--- config.mk ---
export PLATFORM = asap7
export DESIGN_NAME = mem_port_arbiter
export DESIGN_NICKNAME = d
export VERILOG_FILES = /design/src/rtl/mem_arb_types.sv /design/src/rtl/arb_fairness_ctr.sv /design/src/rtl/mem_port_arbiter.sv
export SDC_FILE = /design/constraint.sdc
export NUM_CORES = 1
export LEC_CHECK = 0
export ABC_AREA = 1
export BUFFER_PORTS_ARGS = -buffer_cell BUFx4_ASAP7_75t_R
export CORE_MARGIN = 1
export CORE_UTILIZATION = 47
export CORNER = WC
export CTS_CLUSTER_SIZE = 12
export DETAILED_ROUTE_END_ITERATION = 16
export PLACE_DENSITY_LB_ADDON = 0.12
export SYNTH_ARGS = -nofsm -noshare
export SYNTH_HDL_FRONTEND = slang
export SYNTH_SLANG_ARGS = --single-unit
--- constraint.sdc ---
# times in ps, capacitances in fF
create_clock -name clk -period 410 [get_ports clk]
set_clock_uncertainty 20 [all_clocks]
set_input_delay 20.5 -clock clk [delete_from_list [all_inputs] [get_ports clk]]
set_output_delay 20.5 -clock clk [all_outputs]
set_load 10 [all_outputs]
--- src/rtl/mem_arb_types.sv ---
// Shared types for the fetch/data single-port memory arbiter.
// Holds the arbiter FSM encoding and the owner tag of the access in flight.
package mem_arb_types;

    typedef enum logic [1:0] {
        ARB_IDLE  = 2'd0,
        ARB_ISSUE = 2'd1,
        ARB_WAIT  = 2'd2,
        ARB_RESP  = 2'd3
    } arb_state_t;

    typedef enum logic {
        OWN_IF = 1'b0,
        OWN_DM = 1'b1
    } arb_owner_t;

endpackage

--- src/rtl/arb_fairness_ctr.sv ---
// Grant decision for the arbiter: data first, but a fetch that has watched
// MAX_DATA_BURST consecutive data grants wins the next arbitration.
module arb_fairness_ctr
    import mem_arb_types::*;
#(
    parameter int MAX_DATA_BURST = 4
) (
    input  logic clk,
    input  logic reset,
    input  logic if_req,
    input  logic dm_req,
    input  logic grant_en,
    output logic grant_if,
    output logic grant_dm
);

    localparam int CW = $clog2(MAX_DATA_BURST + 1);
    localparam logic [CW-1:0] BURST_MAX = CW'(MAX_DATA_BURST);

    logic [CW-1:0] starve_cnt;
    logic          fetch_due;

    always_comb begin
        fetch_due = (starve_cnt == BURST_MAX);
        grant_if  = 1'b0;
        grant_dm  = 1'b0;
        if (grant_en) begin
            if (dm_req && !(if_req && fetch_due)) begin
                grant_dm = 1'b1;
            end else if (if_req) begin
                grant_if = 1'b1;
            end
        end
    end

    // Counts data grants that a waiting fetch had to watch go by.
    always_ff @(posedge clk) begin
        if (!reset) begin
            starve_cnt <= '0;
        end else if (grant_if) begin
            starve_cnt <= '0;
        end else if (grant_dm) begin
            if (!if_req) begin
                starve_cnt <= '0;
            end else if (starve_cnt != BURST_MAX) begin
                starve_cnt <= starve_cnt + CW'(1);
            end
        end
    end

endmodule

--- src/rtl/mem_port_arbiter.sv ---
// Shares one single-port RAM between the CPU fetch and data ports.
// Every output is a register or a decode of registered state.
module mem_port_arbiter
    import mem_arb_types::*;
#(
    parameter int ADDR_W         = 32,
    parameter int DATA_W         = 32,
    parameter int RD_LAT         = 1,
    parameter int MAX_DATA_BURST = 4
) (
    input  logic              clk,
    input  logic              reset,
    input  logic              if_req,
    input  logic [ADDR_W-1:0] if_addr,
    output logic              if_rdy,
    output logic [15:0]       if_data,
    input  logic              dm_req,
    input  logic              dm_we,
    input  logic [ADDR_W-1:0] dm_addr,
    input  logic [DATA_W-1:0] dm_wdata,
    output logic              dm_rdy,
    output logic [DATA_W-1:0] dm_rdata,
    output logic [ADDR_W-1:0] ram_addr,
    output logic [DATA_W-1:0] ram_wdata,
    output logic              ram_we,
    input  logic [DATA_W-1:0] ram_rdata,
    output logic              busy
);

    // Handshake: a requester holds req (with stable address/data) until its
    // rdy pulses for exactly one cycle; read data is valid in that cycle only.

    localparam int LW = $clog2(RD_LAT + 1);
    localparam logic [LW-1:0] LAT_LOAD = LW'(RD_LAT);

    arb_state_t        state;
    arb_state_t        state_nxt;
    arb_owner_t        owner_q;
    logic [ADDR_W-1:0] addr_q;
    logic [DATA_W-1:0] wdata_q;
    logic              we_q;
    logic [LW-1:0]     lat_cnt;
    logic              lat_done;
    logic [15:0]       if_data_q;
    logic [DATA_W-1:0] dm_rdata_q;
    logic              grant_en;
    logic              grant_if;
    logic              grant_dm;

    arb_fairness_ctr #(
        .MAX_DATA_BURST(MAX_DATA_BURST)
    ) u_fairness (
        .clk      (clk),
        .reset    (reset),
        .if_req   (if_req),
        .dm_req   (dm_req),
        .grant_en (grant_en),
        .grant_if (grant_if),
        .grant_dm (grant_dm)
    );

    always_comb begin
        state_nxt = state;
        grant_en  = 1'b0;
        lat_done  = (lat_cnt == LW'(1));
        unique case (state)
            ARB_IDLE: begin
                grant_en = 1'b1;
                if (grant_if || grant_dm) begin
                    state_nxt = ARB_ISSUE;
                end
            end
            ARB_ISSUE: begin
                state_nxt = we_q ? ARB_RESP : ARB_WAIT;
            end
            ARB_WAIT: begin
                if (lat_done) begin
                    state_nxt = ARB_RESP;
                end
            end
            ARB_RESP: begin
                state_nxt = ARB_IDLE;
            end
            default: begin
                state_nxt = ARB_IDLE;
            end
        endcase
    end

    always_ff @(posedge clk) begin
        if (!reset) begin
            state      <= ARB_IDLE;
            owner_q    <= OWN_IF;
            addr_q     <= '0;
            wdata_q    <= '0;
            we_q       <= 1'b0;
            lat_cnt    <= '0;
            if_data_q  <= '0;
            dm_rdata_q <= '0;
        end else begin
            state <= state_nxt;

            // Fetches never write, so we_q alone marks a data write.
            if (grant_dm) begin
                owner_q <= OWN_DM;
                addr_q  <= dm_addr;
                wdata_q <= dm_wdata;
                we_q    <= dm_we;
            end else if (grant_if) begin
                owner_q <= OWN_IF;
                addr_q  <= if_addr;
                we_q    <= 1'b0;
            end

            if (state == ARB_ISSUE) begin
                lat_cnt <= LAT_LOAD;
            end else if (state == ARB_WAIT && !lat_done) begin
                lat_cnt <= lat_cnt - LW'(1);
            end

            if (state == ARB_WAIT && lat_done) begin
                if (owner_q == OWN_IF) begin
                    if_data_q <= ram_rdata[15:0];
                end else begin
                    dm_rdata_q <= ram_rdata;
                end
            end
        end
    end

    assign ram_addr  = addr_q;
    assign ram_wdata = wdata_q;
    assign ram_we    = (state == ARB_ISSUE) && we_q;
    assign if_rdy    = (state == ARB_RESP) && (owner_q == OWN_IF);
    assign dm_rdy    = (state == ARB_RESP) && (owner_q == OWN_DM);
    assign busy      = (state != ARB_IDLE);
    assign if_data   = if_data_q;
    assign dm_rdata  = dm_rdata_q;

endmodule
Word level (Yosys, flattened, before mapping)
Index checks and enable logic that the tools add are counted.
{ "totals": {"register_bits": 120, "in_bits": 133, "output_inout_bits": 116, "word_cells": 59} }
{ "op_classes": {"addsub": 2, "n_mux": 19, "n_bitwise": 2, "n_reduce_logical": 19, "n_eq_ne": 8} }
{ "ops": {"columns": ["operator", "n"], "rows": [
  ["two-way mux 32 bit", 2],
  ["two-way mux 1 bit", 12],
  ["case mux 2 bit (4 select lines)", 1],
  ["AND reduction 2 bit", 4],
  ["logical AND 1 bit", 7],
  ["two-way mux 3 bit", 2],
  ["nonzero test 2 bit", 3],
  ["equality test 2 bit (second input constant)", 2],
  ["two-way mux 2 bit", 2],
  ["inequality test 2 bit (second input constant)", 2],
  ["adder 3 x 1 -> 3 bit (second input constant)", 1],
  ["equality test 3 bit (second input constant)", 1],
  ["inequality test 3 bit (second input constant)", 1],
  ["equality test 2 x 1 -> 1 bit (second input constant)", 1],
  ["zero test 1 bit", 2],
  ["zero test 2 bit", 1],
  ["inequality test 2 x 1 -> 1 bit (second input constant)", 1],
  ["inverter 1 bit", 2],
  ["OR reduction 2 bit", 1],
  ["logical OR 1 bit", 1],
  ["subtractor 1 bit (second input constant)", 1]
]} }

Depth between registers and ports, before layout
{ "depth": {"word_depth": 9, "depth_mapped": 8, "mapped_depth_nobuf": 6} }

By module
A second synthesis with hierarchy kept.
{ "unflattened": {"hier_cells": 646, "area_unflattened_um2": 86.547} }
{ "modules_own_cells": {"columns": ["module", "seq_area_each_um2", "cells_per_inst", "n_inst", "area_per_inst_um2"], "rows": [
  ["mem_port_arbiter", 34.117, 614, 1, 82.814],
  ["arb_fairness_ctr", 0.875, 32, 1, 3.732]
]} }

Worst setup path after synthesis
No wires, ideal clock.
{ "synth_path": {"path_type": "register to register", "from": "register u_fairness.starve_cnt[1]", "to": "register addr_q[10] (netlist: ram_addr[10])", "path_buffers": 2, "setup_time_ps": 29.9, "arrival_time_ps": 354.5, "required_ps": 360.1, "slack_ps": 5.7, "synth_period_minus_slack_ps": 404.3, "stages_incl_launch_ff": 9, "path_cell_list": "DFFHQNx1 > INVx1 > NOR2x1 > AOI21x1 > BUFx6f > AOI21x1 > BUFx6f > NAND2x1 > AOI21x1"} }
{ "synth_between": {"elab_chain_cells": 7, "elab_cells_between_ends": 10, "cone_classes": "eq/ne (1); mux (5); reduce/logical (4)"} }
{ "synth_rtl": {"columns": ["item", "line", "source"], "rows": [
  ["start, declared", "arb_fairness_ctr.sv:20", "logic [CW-1:0] starve_cnt;"],
  ["start signal, assigned", "arb_fairness_ctr.sv:46", "starve_cnt <= starve_cnt + CW'(1);"],
  ["equality test 3 bit *", "arb_fairness_ctr.sv:24", "fetch_due = (starve_cnt == BURST_MAX);"],
  ["logical AND 1 bit *", "arb_fairness_ctr.sv:28", "if (dm_req && !(if_req && fetch_due)) begin"],
  ["zero test 1 bit *", "arb_fairness_ctr.sv:28", null],
  ["logical AND 1 bit *", "arb_fairness_ctr.sv:28", null],
  ["two-way mux 1 bit", "arb_fairness_ctr.sv:28", null],
  ["two-way mux 1 bit", "arb_fairness_ctr.sv:27", "if (grant_en) begin"],
  ["two-way mux 32 bit or nonzero test 2 bit (tied branches)", null, null],
  ["end signal, assigned", "mem_port_arbiter.sv:106", "addr_q <= dm_addr;"],
  ["end signal, assigned", "mem_port_arbiter.sv:111", "addr_q <= if_addr;"],
  ["end, declared", "mem_port_arbiter.sv:39", "logic [ADDR_W-1:0] addr_q;"]
]} }
Every way passes the cells marked *; elsewhere a longest branch is shown, timed or not.
A chain may end at the register's enable or synchronous reset.

Worst setup path after layout
{ "layout_path": {"from": "register state[0]", "to": "register dm_rdata_q[22] (netlist: dm_rdata[22])"} }
{ "layout_between": {"elab_chain_cells": 3} }
{ "layout_rtl": {"columns": ["item", "line", "source"], "rows": [
  ["start, declared", "mem_port_arbiter.sv:36", "arb_state_t state;"],
  ["start signal, assigned", "mem_port_arbiter.sv:101", "state <= state_nxt;"],
  ["equality test 2 bit", "mem_port_arbiter.sv:121", "if (state == ARB_WAIT && lat_done) begin"],
  ["logical AND 1 bit", "mem_port_arbiter.sv:121", null],
  ["AND reduction 2 bit (no line)", null, null],
  ["end signal, assigned", "mem_port_arbiter.sv:125", "dm_rdata_q <= ram_rdata;"],
  ["end, declared", "mem_port_arbiter.sv:45", "logic [DATA_W-1:0] dm_rdata_q;"]
]} }
No other way between the ends.

==> impl_metrics.csv <==
group,metric,value,unit
critical_path,end_kind,"flip-flop",
global_route,grt_pass1_vias,7956,
clock_tree,cts_tree,"done",
hold_path,hold_path_class,"primary input to flip-flop",
timing,slew_headroom,0.361,
critical_path,crit_type,"flip-flop to flip-flop",
pwr,power_density,10100,nW/um^2
detailed_routing,first_pass_iters,2,
critical_path,cpMaxStageDelayCell,"DFFHQNx1",
synthesis,synthDistinctLibCells,18,
detailed_routing,ant_nets,0,
clock_tree,ctsHtreeMaxLevel,4,
detailed_routing,vias_per_cell,5.82,
status,outcome,"complete, no violations",
floorplanning,die_h,16.0,um
timing,fin_crit_sh,0.994,
timing,hold_viol_final,0,
synthesis,syn_nets,887,
critical_path,start_kind,"flip-flop",
global_route,grt_max_degree,36,
clock_tree,clock_latency,121,ps
placement,dp_cells,1091,
timing,tightest_slew,204,ps
placement,portBuffers,248,
timing,rsz0062_at_grt,"true",
critical_path,arrival,480,ps
synthesis,ys_seq_area_frac,0.379,
synthesis,post-synth-top-count-cell,"INVx1",
clock_tree,cts_root_buf,"BUFx4",
global_route,grt_pass1_wl,3770,um
synthesis,synth_top_area_frac,0.379,
floorplanning,core_area,193,um^2
synthesis,ys_seq_elements,120,
synthesis,synthFlopType,"DFFHQNx1",
detailed_routing,drc,0,
global_route,gr-usage-all-layers,0.113,
detailed_routing,wire_per_inst,1.79,um
global_route,overflow,0,
pwr,ir_worst_vdd,4130,uV
cells_and_area,final_util,0.812,
cells_and_area,num_antenna_cells,0,
clock_tree,numClockSinks,120,
timing,hold_slack,1.08,ps
placement,globalplace.congestion,0.546,
synthesis,synth_largest_area_cell,"DFFHQNx1",
timing,fmax,2.45,GHz
detailed_routing,drt_iter0_drc,125,
critical_path,path_cells,"BUFx3 > AND3x1 > NAND2x2 > BUFx5 > NOR2x1 > AOI211x1",
flow_run,max_cap_viol_count,0,
synthesis,async_reset_ff_frac,0,
clock_tree,clk_path_buf_depth,2,
floorplanning,fp.dieW,16.0,um
detailed_routing,via_count,8857,
cells_and_area,finalNonFillerCells,1522,
timing,slew_viol_final,0,
clock_tree,cts_buffers,17,
synthesis,yosys_warnings,1,
timing,finalSetupViolations,0,
critical_path,critical_path_peak_fanout,13,
cells_and_area,area_growth,69.2,%
critical_path,cp_slowest_stage_delay,97,ps
placement,dp_hpwl,1520,um
floorplanning,dieArea,257,um^2
detailed_routing,drt-total-wl,2720,um
floorplanning,rows,51,
pwr,leakagePower,2140,nW
synthesis,netlist_area,92.4,um^2
cells_and_area,layout-drive-gt1-share,0.513,
timing,fin_crit,408,ps
synthesis,synthTopCellsByCount,"188 x INVx1, 120 x DFFHQNx1, 105 x NAND2x1",
synthesis,syn-mean-instance-area,0.123,um^2
synthesis,synthTopCellsByArea,"DFFHQNx1 38%, NAND2x1 9.9%, AOI21x1 9.3%, INVx1 8.9%, AOI211x1 8.7%",
critical_path,required,482,ps
clock_tree,cts.clk_slew.worst_paths,21,ps
synthesis,synth_cells,754,
cells_and_area,final_nets,1541,
floorplanning,ios,249,
floorplanning,initial_core_util,0.480,
[worst max-delay path: cells and delay by family (launching register included)]
family | cells | cell delay [ps]
simple gates | 3 | 118
flops | 1 | 97
buf+inv | 2 | 111
compound gates | 1 | 29
[layout make-up]
type                            count  area [um^2]
Timing Repair Buffer              685         58.8
Clock inverter                      9        0.875
Fill cell                         780         36.2
Sequential cell                   120         35.0
Clock buffer                       22         5.09
Tap cell                          102         2.97
Inverter                          188         8.31
Multi-Input combinational cell    396         45.4
[through the flow]
| step | power, mW | instance area (um^2) | TNS, ps | setup slack [ps] |
|---|---|---|---|---|
| 2_1_floorplan | 0.967 | 92.4 | 0 | 5.67 |
| 3_3_place_gp | 1.13 | 120 | 0 | 18.7 |
| 3_5_place_dp | 1.13 | 120 | 0 | 9.38 |
| 4_1_cts | 1.53 | 144 | 0 | 0.895 |
| 5_1_grt | 1.62 | 156 | -75.8 | -10.3 |
| 6_report | 1.58 | 156 | 0 | 2.41 |
[layout by cell type (no fill, tap or decap), drive strengths merged]
| cell | synthesis | layout |
|---|---|---|
| NAND3 | 32 | 32 |
| OR3 | 2 | 2 |
| AND3 | 5 | 5 |
| AOI211 | 46 | 46 |
| OA21 | 5 | 5 |
| NAND2 | 106 | 106 |
| OAI21 | 65 | 65 |
| AOI21 | 74 | 74 |
| BUF | 50 | 707 |
| AO21 | 6 | 6 |
| INV | 188 | 197 |
| NOR2 | 53 | 53 |
| AND2 | 2 | 2 |
| DFFHQN | 120 | 120 |
[where the power goes]
| part | internal, mW | switching, mW | leakage [nW] |
|---|---|---|---|
| clock | 0.218 | 0.126 | 123 |
| sequential | 0.379 | 0.0215 | 323 |
| combinational | 0.311 | 0.519 | 1690 |
[cell families (layout without fill, tap and decap cells)]
group	after synthesis	count (layout)	share of synthesized area
buffers and inverters	238	904	0.132
and+or+nand+nor	200	200	0.216
DFF	120	120	0.379
AOI/OAI and AO/OA	196	196	0.274
[final timing paths]
check / from / endpoint / slack, ps / cells after the start
setup / recovery: state[0]$_SDFFE_PN0P_ / dm_rdata[22]$_SDFFE_PN0P_ / 2 / 6
hold / removal: dm_req / ram_addr[1]$_SDFFE_PN0P_ / 1 / 7
setup reg to reg: state[0]$_SDFFE_PN0P_ / dm_rdata[22]$_SDFFE_PN0P_ / 2 / 6
hold reg to reg: if_data[10]$_SDFFE_PN0P_ / if_data[10]$_SDFFE_PN0P_ / 66 / 1
[what timing repair did]
action,CTS,global route
cloned,0,0
hold buffers,226,157
endpoints found under the setup margin,3,54
setup buffers,2,15
gates resized for setup,15,8
endpoints found under the hold margin,117,54
pin swaps,0,5
[flip-flops by register name (all words and copies together) (netlist names)]
name	count
we_q	1
lat_cnt	1
owner_q	1
ram_wdata	32
state	2
u_fairness.starve_cnt	3
ram_addr	32
dm_rdata	32
if_data	16
[layer usage]
layer / track usage / up-vias / routed length [um]
M1: - / 3623 / -
M2: 0.231 / 4511 / 924
M3: 0.222 / 569 / 1380
M4: 0.0591 / 154 / 293
M5: 0.0416 / 0 / 125
M6: 0 / 0 / 0
M7: 0 / - / 0
Note: power is estimated with default switching activity, not from simulation.
